### src/rtl/gearbox_lane_sched.sv
// gearbox_lane_sched: round-robin burst scheduler feeding one gearbox input.
// A grant lasts BURST blocks; starved bursts are padded with IDLE_BLOCK to keep gearbox period alignment.
module gearbox_lane_sched #(
  parameter int NUM_REQ = 4,
  parameter int DW = 132,
  parameter int BURST = 32,
  parameter int STALL_MAX = 16,
  parameter logic [DW-1:0] IDLE_BLOCK = {4'h1, 128'h0}
) (
  input  logic                  clk,
  input  logic                  rst,
  input  logic                  enable,
  input  logic [NUM_REQ-1:0]    req_valid,
  input  logic [NUM_REQ*DW-1:0] req_data,
  output logic [NUM_REQ-1:0]    req_ready,
  output logic [DW-1:0]         gb_din,
  output logic                  gb_din_valid,
  input  logic                  gb_din_ready,
  output logic                  grant_active,
  output logic [2:0]            grant_id,
  output logic [4:0]            blk_cnt,
  output logic [15:0]           pad_cnt
);
  localparam int SW = $clog2(STALL_MAX + 1);
  typedef enum logic [1:0] {S_IDLE, S_BURST, S_PAD} state_t;
  state_t state_q, state_d;
  logic [2:0] grant_q, grant_d, sel;
  logic [4:0] blk_q, blk_d;
  logic [15:0] pad_q, pad_d;
  logic [SW-1:0] stall_q, stall_d, stall_inc;
  logic found, g_valid, last, thresh;
  logic [DW-1:0] g_data;
  always_comb begin
    found = 1'b0;
    sel = grant_q;
    g_valid = 1'b0;
    g_data = '0;
    req_ready = '0;
    // search starts just after the last grant, so every requester gets a turn
    for (int k = 1; k <= NUM_REQ; k++)
      for (int i = 0; i < NUM_REQ; i++)
        if (!found && req_valid[i] && i == (int'(grant_q) + k) % NUM_REQ) begin
          found = 1'b1;
          sel = 3'(i);
        end
    for (int i = 0; i < NUM_REQ; i++)
      if (grant_q == 3'(i)) begin
        g_valid = req_valid[i];
        g_data = req_data[i*DW +: DW];
        req_ready[i] = (state_q == S_BURST) && gb_din_ready;
      end
    stall_inc = stall_q + 1'b1;
    thresh = int'(stall_inc) >= STALL_MAX;
    last = blk_q == 5'(BURST - 1);
    state_d = state_q;
    grant_d = grant_q;
    blk_d = blk_q;
    pad_d = pad_q;
    stall_d = stall_q;
    gb_din = '0;
    gb_din_valid = 1'b0;
    case (state_q)
      S_IDLE: if (enable && found) begin
        grant_d = sel;
        state_d = S_BURST;
      end
      S_BURST: begin
        gb_din = g_data;
        gb_din_valid = g_valid;
        if (gb_din_ready && g_valid) begin
          stall_d = '0;
          blk_d = last ? '0 : blk_q + 1'b1;
          state_d = last ? S_IDLE : S_BURST;
        end else if (gb_din_ready) begin
          stall_d = thresh ? '0 : stall_inc;
          state_d = thresh ? S_PAD : S_BURST;
        end
      end
      S_PAD: begin
        gb_din = IDLE_BLOCK;
        gb_din_valid = 1'b1;
        if (gb_din_ready) begin
          blk_d = last ? '0 : blk_q + 1'b1;
          pad_d = &pad_q ? pad_q : pad_q + 1'b1;
          state_d = last ? S_IDLE : S_PAD;
        end
      end
      default: state_d = S_IDLE;
    endcase
  end
  always_ff @(posedge clk) begin
    if (rst) begin
      state_q <= S_IDLE;
      grant_q <= 3'(NUM_REQ - 1);
      blk_q <= '0;
      pad_q <= '0;
      stall_q <= '0;
    end else begin
      state_q <= state_d;
      grant_q <= grant_d;
      blk_q <= blk_d;
      pad_q <= pad_d;
      stall_q <= stall_d;
    end
  end
  assign grant_active = state_q != S_IDLE;
  assign grant_id = grant_q;
  assign blk_cnt = blk_q;
  assign pad_cnt = pad_q;
endmodule
### config.mk
export PLATFORM = ihp-sg13g2
export DESIGN_NAME = gearbox_lane_sched
export DESIGN_NICKNAME = d
export VERILOG_FILES = /design/src/rtl/gearbox_lane_sched.sv
export SDC_FILE = /design/constraint.sdc
export NUM_CORES = 1
export LEC_CHECK = 0
export BUFFER_PORTS_ARGS = -buffer_cell sg13g2_buf_2
export CAP_MARGIN = 20
export CORE_AREA = 20 20 217 220
export CTS_BUF_LIST = sg13g2_buf_4 sg13g2_buf_8
export CTS_CLUSTER_DIAMETER = 100
export CTS_CLUSTER_SIZE = 6
export DETAILED_ROUTE_END_ITERATION = 8
export DIE_AREA = 0 0 237 240
export GPL_TIMING_DRIVEN = 0
export PLACE_DENSITY = 0.68
export SLEW_MARGIN = 5
export SYNTH_ARGS = -nofsm -noshare
export SYNTH_HDL_FRONTEND = slang
export SYNTH_SLANG_ARGS = --single-unit
export TNS_END_PERCENT = 10
### constraint.sdc
create_clock -name clk -period 1.21 [get_ports clk]
set_input_delay 0.1815 -clock clk [delete_from_list [all_inputs] [get_ports clk]]
set_output_delay 0.1815 -clock clk [all_outputs]
set_load 0.02 [all_outputs]
# [Word level (Yosys, flattened, before mapping)]
# Cells that the tools add are included.
# W data, S select, Z words.
[totals] register_bits=31 latchBits=0 mem_bits_rw=0 romBits=0 wordCells=170 n_memories=0
[op_classes] n_addsub=7 multipliers=0 div=0 n_lt_le_gt_ge=1 n_eq_ne=22 n_shift=0 mux=61 bitwise_logic=5 reduce_logical=69
[op_table] op="$mux W132" n=4
[op_table] op="$pmux W132 S2" n=1
[op_table] op="$logic_not A32 Y1" n=4
[op_table] op="$mux W3" n=16
[op_table] op="$logic_and A1 B1 Y1" n=34
[op_table] op="$mux W5" n=6
[op_table] op="$mux W1" n=25
[op_table] op="$eq A3 B3 Y1 const A" n=8
[op_table] op="$add A16 B1 Y16 const B" n=1
[op_table] op="$reduce_and A16 Y1" n=1
[op_table] op="$reduce_bool A16 Y1" n=1
[op_table] op="$logic_not A1 Y1" n=15
[op_table] op="$eq A2 B3 Y1 const A" n=4
[op_table] op="$mux W2" n=6
[op_table] op="$reduce_and A3 Y1" n=4
[op_table] op="$add A5 B1 Y5 const B" n=2
[op_table] op="$pmux W5 S2" n=1
[op_table] op="$reduce_or A2 Y1" n=4
[op_table] op="$eq A3 B2 Y1 const B" n=2
[op_table] op="$pmux W2 S3" n=1
[op_table] op="$reduce_bool A2 Y1" n=3
[op_table] op="$eq A5 B5 Y1 const B" n=1
[op_table] op="$ge A5 B5 Y1 const B" n=1
[op_table] op="$add A2 B1 Y2 const B" n=2
[op_table] op="other kinds (13)" n=18

# [Logic depth before layout (Yosys ltp)]
# Gate-level depths: netlist (run 1).
[logic_depth] word_depth=69 ltp_mapped=7

# [Worst setup path after synthesis (run 1)]
# No wires, ideal clock.
[synth_timing] path_kind="register -> output" start="reg grant_q[1], in the netlist grant_id[1]" end="out gb_din[10]" arrival_time_ps=1120 slack_ps=-91 path_stages_with_launch=5 path_buffers=2 path_cell_list="dfrbpq_1 buf_2 buf_1 mux4_1 and2_1"
[synth_between] elab_chain_cells=6 elab_cells_between_ends=9
[synth_rtl] item="start: declaration" line="27" source="logic [2:0] grant_q, grant_d, sel;"
[synth_rtl] item="start signal: assignment" line="94" source="grant_q <= 3'(NUM_REQ - 1);"
[synth_rtl] item="start signal: assignment" line="100" source="grant_q <= grant_d;"
[synth_rtl] item="$logic_not A3 Y1" line="47" source="if (grant_q == 3'(i)) begin"
[synth_rtl] item="$mux W132 (3 in a row)" line="47"
[synth_rtl] item="$mux W132 (*)" line="47"
[synth_rtl] item="$pmux W132 S2 (*)" line="62" source="case (state_q)"
[synth_rtl] item="end: declaration" line="16" source="output logic [DW-1:0] gb_din,"
# Mark *: on every way between the ends. The rest lies on a longest branch, timed or not.

# [Worst setup path after layout (run 1)]
[layout_timing] start="reg grant_q[1], in the netlist grant_id[1]" end="out gb_din[115]"
# Same word-level chain as after synthesis.

==> out/qor.yml, run 1 <==
layout:
  num-fill-cells: 2116
  final_nets: 1877
  drive_gt1_frac: 0.622
  areaGrowthSynthToFinish_pct: 103
  finish.utilization: 0.521
  antenna_cells: 0
route:
  vias: 8108
  dr.first_iter.drc_count: 673
  wl_per_cell_um: 47.6
  ant_nets: 0
  finalWirelength_mm: 63.9
  viasPerCell: 6.04
  drc: 0
  drt_pass1_iterations: 4
sta:
  finalHoldViolCount: 0
  worstMarginPinSlew_ns: 0.303
  finClkSkew_ns: 0.00357
  setup_viol: 130
  fin_crit_sh: 1.10
  drv_fanout: 0
  maxSlewViolCount: 0
  rsz0062_at_grt: "yes"
  period_minus_slack_ns: 1.34
  timing.final.ws_setup_ns: -0.125
  max_freq_ghz: 0.749
  relSlewSlack: 0.879
synthesis:
  synth_seq_area_share: 0.143
  yosysWarnings: 1
  synth_common_cells: "and2_1 (133), mux4_1 (133), buf_1 (46)"
  yosys-top-cells-area: "mux4_1 (51%), dfrbpq_1 (14%), and2_1 (12%)"
  ys.flop_type: "dfrbpq_1"
  syn-cell-area_um2: 9920
  synth_cell_types: 30
  avgSynthCellArea_um2: 18.5
  yosys.area.top_type: "mux4_1"
  ys_seq_elements: 29
  netlist_instances: 536
  synth_top_area_frac: 0.511
worst_setup_path:
  arrival_ns: 1.15
  critPathSlowestCell: "mux4_1"
  crit_fanout: 8
  critical-path-top-delay-family: "buffers and inverters"
  slowest_delay_ns: 0.21
  worst-setup-path-type: "reg2out"
  cp-end-kind: "output port"
  cp_common_cell: "buf_16"
  critPathBufInv: 6
  cp.required_ns: 1.03
  crit_chain: "buf_16, buf_16, buf_16, buf_16, buf_16, mux4_1, and2_2, buf_8"
  start_kind: "flop"
grt:
  grt_pass1_wl_mm: 81.1
  grt-ovfl-total: 0
  grt_pass1_vias: 8219
  grt_max_degree: 9
  grt_usage: 0.135
  grt_antenna_before_repair: 0
min_path:
  hold_class: "in2reg"
cts:
  clockBufferDepth: 2
  cts_tree: "built"
  hold_buffers: 0
  clock_sinks: 29
  cts.reportedPaths.clkPinSlew_ns: 0.03
  clk_latency_ns: 0.17
  cts_made_buffers: 9
  root_buffer: "buf_8"
  cts_max_level: 3
floorplanning:
  fp.dieArea_um2: 56900
  start_util: 0.256
  rows: 52
  die_h_um: 240
  tap-cell-count: 0
  io-pin-count: 698
  core_um2: 38700
  die_x_um: 237
flow_run:
  cap_viol_max_count: 0
power_and_ir_drop:
  power_mw: 6.04
  vdd_drop_max_v: 0.00320
  powerDensity_nw_per_um2: 300
  p_leak_nw: 1390
status:
  status: "finished, violations left"
  failed_checks: "negative setup slack"
placement:
  gp_congestion: 0.633
  detailed_place_hpwl_mm: 56.5
  io_buffers: 694
metal layers:
metal   GRT usage  routed length [um]  part of all wire
Metal5    0.00105                 159            0.0025
Metal3      0.218               29100              0.46
Metal4     0.0143                3440             0.054
Metal2      0.316               31100              0.49
cell usage in the layout (no fill, tap or decap):
cell      instances
buf_2           649
mux4_1          133
and2_1          125
buf_8           113
buf_16           32
tiehi            29
dfrbpq_1         25
buf_1            24
a21oi_1          23
buf_4            21
inv_1            17
nor3_1           17
nand3_1          16
nor2_1           14
nand2_1          12
o21ai_1          11
nor2b_1          10
and2_2            8
nand4_1           8
or4_1             8
a21o_1            5
nor4_1            5
nand2b_1          5
nor3_2            4
and4_1            4
mux2_1            4
dfrbpq_2          4
or2_1             3
and3_1            3
nand3b_1          2
nor4_2            2
a221oi_1          2
nand2_2           1
a22oi_1           1
nor2_2            1
tielo             1
flip-flops by register name, indices dropped and copies added, names as in the netlist:
name,count
blk_cnt,5
pad_cnt,16
stall_q,4
state_q,2
grant_id,2
worst min-delay path, cell delays in order:
cell	delay, ns
buf_8	0.06
inv_1	0.03
a21oi_1	0.07
a21oi_1	0.06
what timing repair did:
item / 4_1_cts / 5_1_grt
gates resized for setup: 301 / 56
gates cloned: 0 / 0
pin swaps: 27 / 26
endpoints found under the setup margin: 152 / 146
setup buffers: 9 / 12
logic make-up (layout without fill, tap and decap cells):
kind of cell / Yosys count / after routing / synth area share
simple gates: 248 / 248 / 0.235
mux: 137 / 137 / 0.518
buf+inv: 78 / 856 / 0.0604
compound gates: 42 / 42 / 0.0415
flops: 29 / 29 / 0.143
other cells: 2 / 30 / 0.00146
worst paths after layout:
check / slack, ns / from / depth (start not counted) / to
setup / recovery: -0.13 / grant_id[1]$_SDFFE_PP1P_ / 8 / gb_din[115]
hold / removal: 0.28 / gb_din_ready / 4 / state_q[0]$_SDFFE_PP0P_
setup reg to reg: -0.03 / pad_cnt[4]$_SDFFE_PP0P_ / 4 / pad_cnt[14]$_SDFFE_PP0P_
hold reg to reg: 0.30 / pad_cnt[6]$_SDFFE_PP0P_ / 2 / pad_cnt[6]$_SDFFE_PP0P_
metrics by stage:
| step | instances | cell area (um2) | TNS, ns | setup WS (ns) | hold slack, ns |
|---|---|---|---|---|---|
| final | 1342 | 20200 | -10.88 | -0.125 | 0.275 |
| after global routing | 1342 | 20200 | -19.43 | -0.224 | 0.283 |
| after CTS | 1330 | 19500 | -13.11 | -0.156 | 0.267 |
| after detailed placement | 1310 | 16800 | -74.92 | -0.812 | 0.299 |
| after global placement | 1258 | 16400 | -39.36 | -0.404 | 0.287 |
| after floorplan | 564 | 10100 | -5.99 | -0.0911 | 0.290 |
final cells by class:
type	count	area, um2	area share
Sequential cell	29	1430	0.0708
Clock inverter	3	16.3	0.000810
Timing Repair Buffer	767	9030	0.448
Tie cell	30	218	0.0108
Inverter	14	76.2	0.00378
Clock buffer	9	212	0.0105
Buffer	63	1240	0.0618
Multi-Input combinational cell	427	7930	0.394
report_power, final:
group,switching [mW],total (mW),internal [mW]
Combinational,1.43,3.87,2.44
Sequential,0.00886,1.32,1.32
Clock,0.289,0.841,0.551
Note: power is estimated with default switching activity, not from simulation.
==> run 2: changes to the inputs <==
--- a/config.mk
+++ b/config.mk
@@ -5,6 +5,7 @@
 export SDC_FILE = /design/constraint.sdc
 export NUM_CORES = 1
 export LEC_CHECK = 0
+export ABC_AREA = 1
 export BUFFER_PORTS_ARGS = -buffer_cell sg13g2_buf_2
 export CAP_MARGIN = 20
 export CORE_AREA = 20 20 217 220
@@ -14,7 +15,7 @@
 export DETAILED_ROUTE_END_ITERATION = 8
 export DIE_AREA = 0 0 237 240
 export GPL_TIMING_DRIVEN = 0
-export PLACE_DENSITY = 0.68
+export PLACE_DENSITY = 0.62
 export SLEW_MARGIN = 5
 export SYNTH_ARGS = -nofsm -noshare
 export SYNTH_HDL_FRONTEND = slang
==> run 2 against run 1 <==
  * The flow still finishes with violations (negative setup slack)
  * Non-clock buffer count up 55
  * Worst setup slack got worse by 0.15 ns
  * Combinational power grew 9.3%
  * Clock-buffer cell count is the same
  * Worst hold slack got worse by 0.026 ns
  * Sequential power about the same
  * First-iteration DRC count shrank 4.3%
  * Largest cell class unchanged
  * Largest power group unchanged
==> out/qor.yml, run 2 <==
synthesis:
  ys.flop_type: "dfrbpq_1"
  syn-cell-area_um2: 7840  # -21%
  yosys-top-cells-area: "a22oi_1 (36%), dfrbpq_1 (18%), a21oi_1 (17%)"
  netlist_instances: 707  # +32%
  synth_cell_types: 28  # -6.7%
  yosys.area.top_type: "a22oi_1"
  yosysWarnings: 1  # unchanged
  avgSynthCellArea_um2: 11.1  # -40%
  ys_seq_elements: 29  # unchanged
  synth-area-yosys_um2: 7830
  synth.most_common_cell: "a22oi_1"
  synth_seq_area_share: 0.181  # +0.0381
  synth_common_cells: "a22oi_1 (263), a21oi_1 (144), buf_1 (74)"
  synth_top_area_frac: 0.364  # -0.147
grt:
  grt_max_degree: 9  # unchanged
  grt-ovfl-total: 0  # unchanged
  grt_pass1_vias: 9189  # +12%
  grt_pass1_wl_mm: 82.6  # +1.8%
  grt_antenna_before_repair: 0  # unchanged
  grt_usage: 0.135  # -0.000372
worst_setup_path:
  cp.required_ns: 1.03  # about the same
  worst-setup-path-type: "reg2out"
  cp-end-kind: "output port"
  critical-path-top-delay-family: "buffers and inverters"
  crit_chain: "inv_4, nor2_2, buf_1, buf_8, buf_1, buf_8, a22oi_1, a21oi_2, buf_2"
  critPathBufInv: 6  # unchanged
  crit_fanout: 8  # unchanged
  critPathSlowestCell: "dfrbpq_2"
  worst_r2r_path_depth: 14  # +10
  path_depth: 9  # +1
  start_kind: "flop"
  slowest_delay_ns: 0.22  # about the same
  arrival_ns: 1.30  # +0.15 ns
route:
  dr.first_iter.drc_count: 644  # -4.3%
  viasPerCell: 6.19  # +2.4%
  finalWirelength_mm: 63.3  # -0.88%
  ant_nets: 0  # unchanged
  vias: 9643  # +19%
  drc: 0  # unchanged
  drt_pass1_iterations: 5  # +1
  wl_per_cell_um: 40.6  # -15%
layout:
  finish.utilization: 0.463  # -0.0582
  final_nets: 2090  # +11%
  final-seq-area_um2: 1430  # +0.25%
  multi_input_area_um2: 5820  # -27%
  final_common_cell: "buf_2"
  drive_gt1_frac: 0.593  # -0.0295
  num-fill-cells: 2474  # +17%
  stdcell_area_um2: 17900  # -11%
  areaGrowthSynthToFinish_pct: 128
  largest_reg_flops: 16  # unchanged
  antenna_cells: 0  # unchanged
  final_cell_mix: "buf_2 (707), a22oi_1 (263), a21oi_1 (120)"
cts:
  root_buffer: "buf_8"
  clk_latency_ns: 0.17  # about the same
  cts_made_buffers: 9  # unchanged
  cts_max_level: 3  # unchanged
  clockBufferDepth: 2  # unchanged
  cts_tree: "built"
  hold_buffers: 0  # unchanged
  cts.reportedPaths.clkPinSlew_ns: 0.03  # about the same
  clock_sinks: 29  # unchanged
placement:
  io_buffers: 695  # +0.14%
  gp_congestion: 0.648  # +2.3%
  dp_slack_ns: -0.812  # -0.000137 ns
  detailed_place_hpwl_mm: 56.3  # -0.44%
  placedInstanceArea_um2: 14900  # -11%
min_path:
  hold_class: "in2reg"
  whs_path_depth: 2  # -2
floorplanning:
  die_h_um: 240  # unchanged
  rows: 52  # unchanged
  start_util: 0.203  # -0.0536
  core_um2: 38700  # unchanged
  die_x_um: 237  # unchanged
  tap-cell-count: 0  # unchanged
  io-pin-count: 698  # unchanged
  fp.dieArea_um2: 56900  # unchanged
status:
  failed_checks: "negative setup slack"
  status: "finished, violations left"
sta:
  timing.final.ws_setup_ns: -0.273  # -0.148 ns
  rsz0062_at_grt: "yes"
  final.setup.tns_ns: -24.22  # -13.34 ns
  setup_viol: 155  # +19%
  worstMarginPinSlew_ns: 0.229  # -0.0738 ns
  finClkSkew_ns: 0.00289  # -0.000681 ns
  finalHoldViolCount: 0  # unchanged
  drv_fanout: 0  # unchanged
  relSlewSlack: 0.909  # +0.0294
  maxSlewViolCount: 0  # unchanged
  period_minus_slack_ns: 1.48  # +0.148 ns
  fin_crit_sh: 1.23  # +0.122
  max_freq_ghz: 0.674  # -10%
power_and_ir_drop:
  p_leak_nw: 1460  # +4.7%
  powerDensity_nw_per_um2: 360  # +20%
  vdd_drop_max_v: 0.00666  # +110%
  power_mw: 6.45  # +6.9%
flow_run:
  cap_viol_max_count: 0  # unchanged
-- run 2: changes by cell type in the layout (fill, tap and decap cells not counted), moves of 14 or more --
cell / change
a21oi_1: +97
a21oi_2: +24
a22oi_1: +262
and2_1: -123
buf_1: +32
buf_16: -15
buf_2: +58
inv_1: +14
mux4_1: -133
nor2_1: +17
nor2_2: +17
-- run 2: path summary, 6_finish.rpt --
kind                                               start                        to  slack [ns]
worst max-delay path            grant_id[1]$_SDFFE_PP1P_                gb_din[39]       -0.27
worst min-delay path                                 rst   pad_cnt[6]$_SDFFE_PP0P_        0.25
worst max register to register  grant_id[0]$_SDFFE_PP1P_  grant_id[1]$_SDFFE_PP1P_       -0.23
worst min register to register   stall_q[1]$_SDFFE_PP0P_   stall_q[1]$_SDFFE_PP0P_        0.29
-- run 2: where the power goes --
| part | internal, mW | switching [mW] | total, mW |
|---|---|---|---|
| Combinational | 2.16 | 2.07 | 4.23 |
| Clock | 0.562 | 0.318 | 0.881 |
| Sequential | 1.32 | 0.0183 | 1.34 |
| Total | 4.05 | 2.41 | 6.45 |
-- run 2: cells by family after synthesis --
kind of cell	after synthesis	share of synthesized area
AO/OA/AOI/OAI	423	0.551
AND/OR/NAND/NOR	137	0.157
buffers and inverters	113	0.103
flip-flops	29	0.181
XOR/XNOR	3	0.00556
other	2	0.00185
-- run 2: area by class of cell --
class                           instances  share of cell area
Buffer                                 74              0.0635
Tie cell                               30              0.0122
Timing Repair Buffer                  811               0.492
Inverter                               36              0.0132
Clock inverter                          7             0.00213
Sequential cell                        29              0.0799
Clock buffer                            9              0.0119
Multi-Input combinational cell        563               0.325
-- run 2: stage by stage --
stage | instances | hold WS, ns
floorplan | 735 | 0.270
global placement | 1430 | 0.284
detailed placement | 1504 | 0.288
CTS | 1532 | 0.245
global route | 1559 | 0.259
finish | 1559 | 0.250
-- run 2: per-layer routing --
layer | routed length [um] | GRT usage
Metal5 | 122 | 0.000617
Metal4 | 5290 | 0.0194
Metal2 | 29700 | 0.313
Metal3 | 28200 | 0.216
-- run 2: timing repair --
action | 4_1_cts | 5_1_grt
gates resized for setup | 258 | 133
hold endpoints to repair | 0 | 0
pin swaps | 38 | 74
setup endpoints to repair | 164 | 164
setup buffers | 12 | 30
==> run 3: changes to the inputs <==
--- a/config.mk
+++ b/config.mk
@@ -8,12 +8,12 @@
 export ABC_AREA = 1
 export BUFFER_PORTS_ARGS = -buffer_cell sg13g2_buf_2
 export CAP_MARGIN = 20
-export CORE_AREA = 20 20 217 220
+export CORE_AREA = 22 22 219 222
 export CTS_BUF_LIST = sg13g2_buf_4 sg13g2_buf_8
 export CTS_CLUSTER_DIAMETER = 100
 export CTS_CLUSTER_SIZE = 6
 export DETAILED_ROUTE_END_ITERATION = 8
-export DIE_AREA = 0 0 237 240
+export DIE_AREA = 0 0 241 244
 export GPL_TIMING_DRIVEN = 0
 export PLACE_DENSITY = 0.62
 export SLEW_MARGIN = 5
==> run 3 against run 2 <==
  * The flow still finishes with violations (negative setup slack)
  * Non-clock buffer count grew 7
  * Critical path depth is the same
  * Combinational power is 6.1% lower
  * Largest power group unchanged
==> out/qor.yml, run 3 (synthesized netlist as in run 2, its figures left out) <==
status:
  status: "finished, violations left"
  failed_checks: "negative setup slack"
route:
  drt_pass1_iterations: 5  # unchanged
  drc: 0  # unchanged
  viasPerCell: 6.29  # +1.7%
  dr.first_iter.drc_count: 841  # +31%
  wl_per_cell_um: 42.6  # +4.9%
  ant_nets: 0  # unchanged
  vias: 9828  # +1.9%
  finalWirelength_mm: 66.5  # +5.1%
power_and_ir_drop:
  intPower_mw: 3.81  # -5.8%
  power_mw: 6.15  # -4.8%
  p_leak_nw: 1470  # +0.79%
  p_comb_frac: 0.646  # -0.010
  p_switching_mw: 2.34  # -2.9%
  vdd_drop_max_v: 0.0164  # +150%
  seqPwrFrac: 0.218  # +0.010
  swShare: 0.380  # +0.00711
  powerDensity_nw_per_um2: 354  # -1.8%
  clkPwrFrac: 0.136  # about the same
layout:
  final_nets: 2097  # +0.33%
  final_cell_mix: "buf_2 (724), a22oi_1 (263), a21oi_1 (132)"
  areaGrowthSynthToFinish_pct: 121
  final_common_cell: "buf_2"
  drive_gt1_frac: 0.574  # -0.0191
  num-fill-cells: 2525  # +2.1%
  largest_reg_flops: 16  # unchanged
  antenna_cells: 0  # unchanged
  instances_no_fill: 1562  # +0.19%
grt:
  grt_antenna_before_repair: 0  # unchanged
  grt-ovfl-total: 0  # unchanged
  grt_usage: 0.137  # +0.00289
  grt_max_degree: 9  # unchanged
  grt_pass1_wl_mm: 85.9  # +4.1%
  grt_pass1_vias: 9365  # +1.9%
sta:
  final.setup.tns_ns: -25.35  # -1.13 ns
  setup_viol: 151  # -2.6%
  finClkSkew_ns: 0.00385  # +0.000959 ns
  drv_fanout: 0  # unchanged
  relSlewSlack: 0.925  # +0.0163
  rsz0062_at_grt: "yes"
  fin_crit_sh: 1.23  # +0.00865
  period_minus_slack_ns: 1.49  # +0.0105 ns
  worstMarginPinSlew_ns: 0.189  # -0.0408 ns
  finalHoldViolCount: 0  # unchanged
  timing.final.ws_setup_ns: -0.283  # -0.0105 ns
  max_freq_ghz: 0.670  # -0.70%
  maxSlewViolCount: 0  # unchanged
cts:
  clk_latency_ns: 0.17  # about the same
  cts_tree: "built"
  cts_max_level: 3  # unchanged
  root_buffer: "buf_8"
  cts.reportedPaths.clkPinSlew_ns: 0.02  # about the same
  clock_sinks: 29  # unchanged
  cts_made_buffers: 9  # unchanged
  hold_buffers: 0  # unchanged
  clockBufferDepth: 2  # unchanged
worst_setup_path:
  worst-setup-path-type: "reg2out"
  critPathSlowestCell: "dfrbpq_2"
  cp.required_ns: 1.03  # about the same
  arrival_ns: 1.31  # about the same
  cp-end-kind: "output port"
  crit_fanout: 8  # unchanged
  start_kind: "flop"
  crit_chain: "buf_1, nor2_2, buf_8, buf_1, buf_1, buf_8, a22oi_1, a21oi_1, buf_2"
  slowest_delay_ns: 0.21  # about the same
  cp_common_cell: "buf_1"
floorplanning:
  rows: 52  # unchanged
  start_util: 0.203  # unchanged
  io-pin-count: 698  # unchanged
  die_x_um: 241  # +1.7%
  die_h_um: 244  # +1.7%
  core_um2: 38700  # unchanged
  fp.dieArea_um2: 58800  # +3.4%
  tap-cell-count: 0  # unchanged
placement:
  detailed_place_hpwl_mm: 59.4  # +5.6%
  dp.cells: 1504  # unchanged
  gp_congestion: 0.742  # +15%
  io_buffers: 695  # unchanged
min_path:
  hold_class: "in2reg"
flow_run:
  cap_viol_max_count: 0  # unchanged
## run 3: changes by cell type in the layout (fill, tap and decap cells not counted)
cell     delta
inv_2       +1
buf_4       +2
buf_1      +16
a21oi_1    +12
a21oi_2    -12
nor2_2      -6
nor3_2      -1
nor3_1      +1
inv_4       -1
buf_16      -3
nor2_1      +6
buf_8      -25
inv_1       -4
buf_2      +17
## run 3: cell type report
| type | count | area (um2) | share of cell area |
|---|---|---|---|
| clock inverter | 3 | 16.3 | 0.000941 |
| buffer | 73 | 987 | 0.0569 |
| tie | 30 | 218 | 0.0125 |
| clock buffer | 9 | 212 | 0.0122 |
| multi-input combinational | 563 | 5730 | 0.330 |
| timing repair buffer | 819 | 8540 | 0.492 |
| inverter | 36 | 232 | 0.0134 |
| sequential | 29 | 1430 | 0.0825 |
## run 3: final timing paths
check | start | endpoint | slack (ns) | cells past startpoint
worst min register to register | stall_q[1]$_SDFFE_PP0P_ | stall_q[1]$_SDFFE_PP0P_ | 0.31 | 2
worst max register to register | grant_id[0]$_SDFFE_PP1P_ | blk_cnt[4]$_SDFFE_PP0P_ | -0.28 | 13
worst min-delay path | gb_din_ready | blk_cnt[0]$_SDFFE_PP0P_ | 0.25 | 3
worst max-delay path | grant_id[0]$_SDFFE_PP1P_ | gb_din[47] | -0.28 | 9
## run 3: worst max-delay path, delay by kind of cell, from the launching register on
kind                   cells  cell delay, ns
AOI/OAI and AO/OA          2            0.19
buffers and inverters      6            0.68
and+or+nand+nor            1            0.07
DFF                        1            0.21
## run 3: timing repair
action	CTS	global route
endpoints found under the hold margin	0	0
pin swaps	96	25
endpoints found under the setup margin	164	164
resized for setup	273	44
setup buffers	27	23
## run 3: metal layers
layer	GRT usage	vias up	wire length, um
Metal4	0.0199	22	5360
Metal2	0.326	4772	31700
Metal1	-	4491	-
Metal5	0.00211	-	331
Metal3	0.217	543	29200
## run 3: power by group through the flow
| stage | combinational (mW) | clock (mW) | sequential, mW |
|---|---|---|---|
| floorplan | 1.42 | 0 | 1.35 |
| detailed placement | 3.07 | 0 | 1.35 |
| global route | 4.20 | 0.894 | 1.34 |
| finish | 3.97 | 0.839 | 1.34 |
| CTS | 3.72 | 0.847 | 1.34 |
| global placement | 2.88 | 0 | 1.35 |
## run 3: metrics by stage
stage                     hold WS [ns]  cell area, um2  setup slack (ns)  utilization
after floorplan                  0.270            8060            -0.189            -
after global placement           0.284           14400            -0.570        0.371
after detailed placement         0.297           14900            -0.748        0.385
after CTS                        0.254           16800            -0.255        0.435
after global routing             0.270           17400            -0.397        0.449
final                            0.251           17400            -0.283        0.449
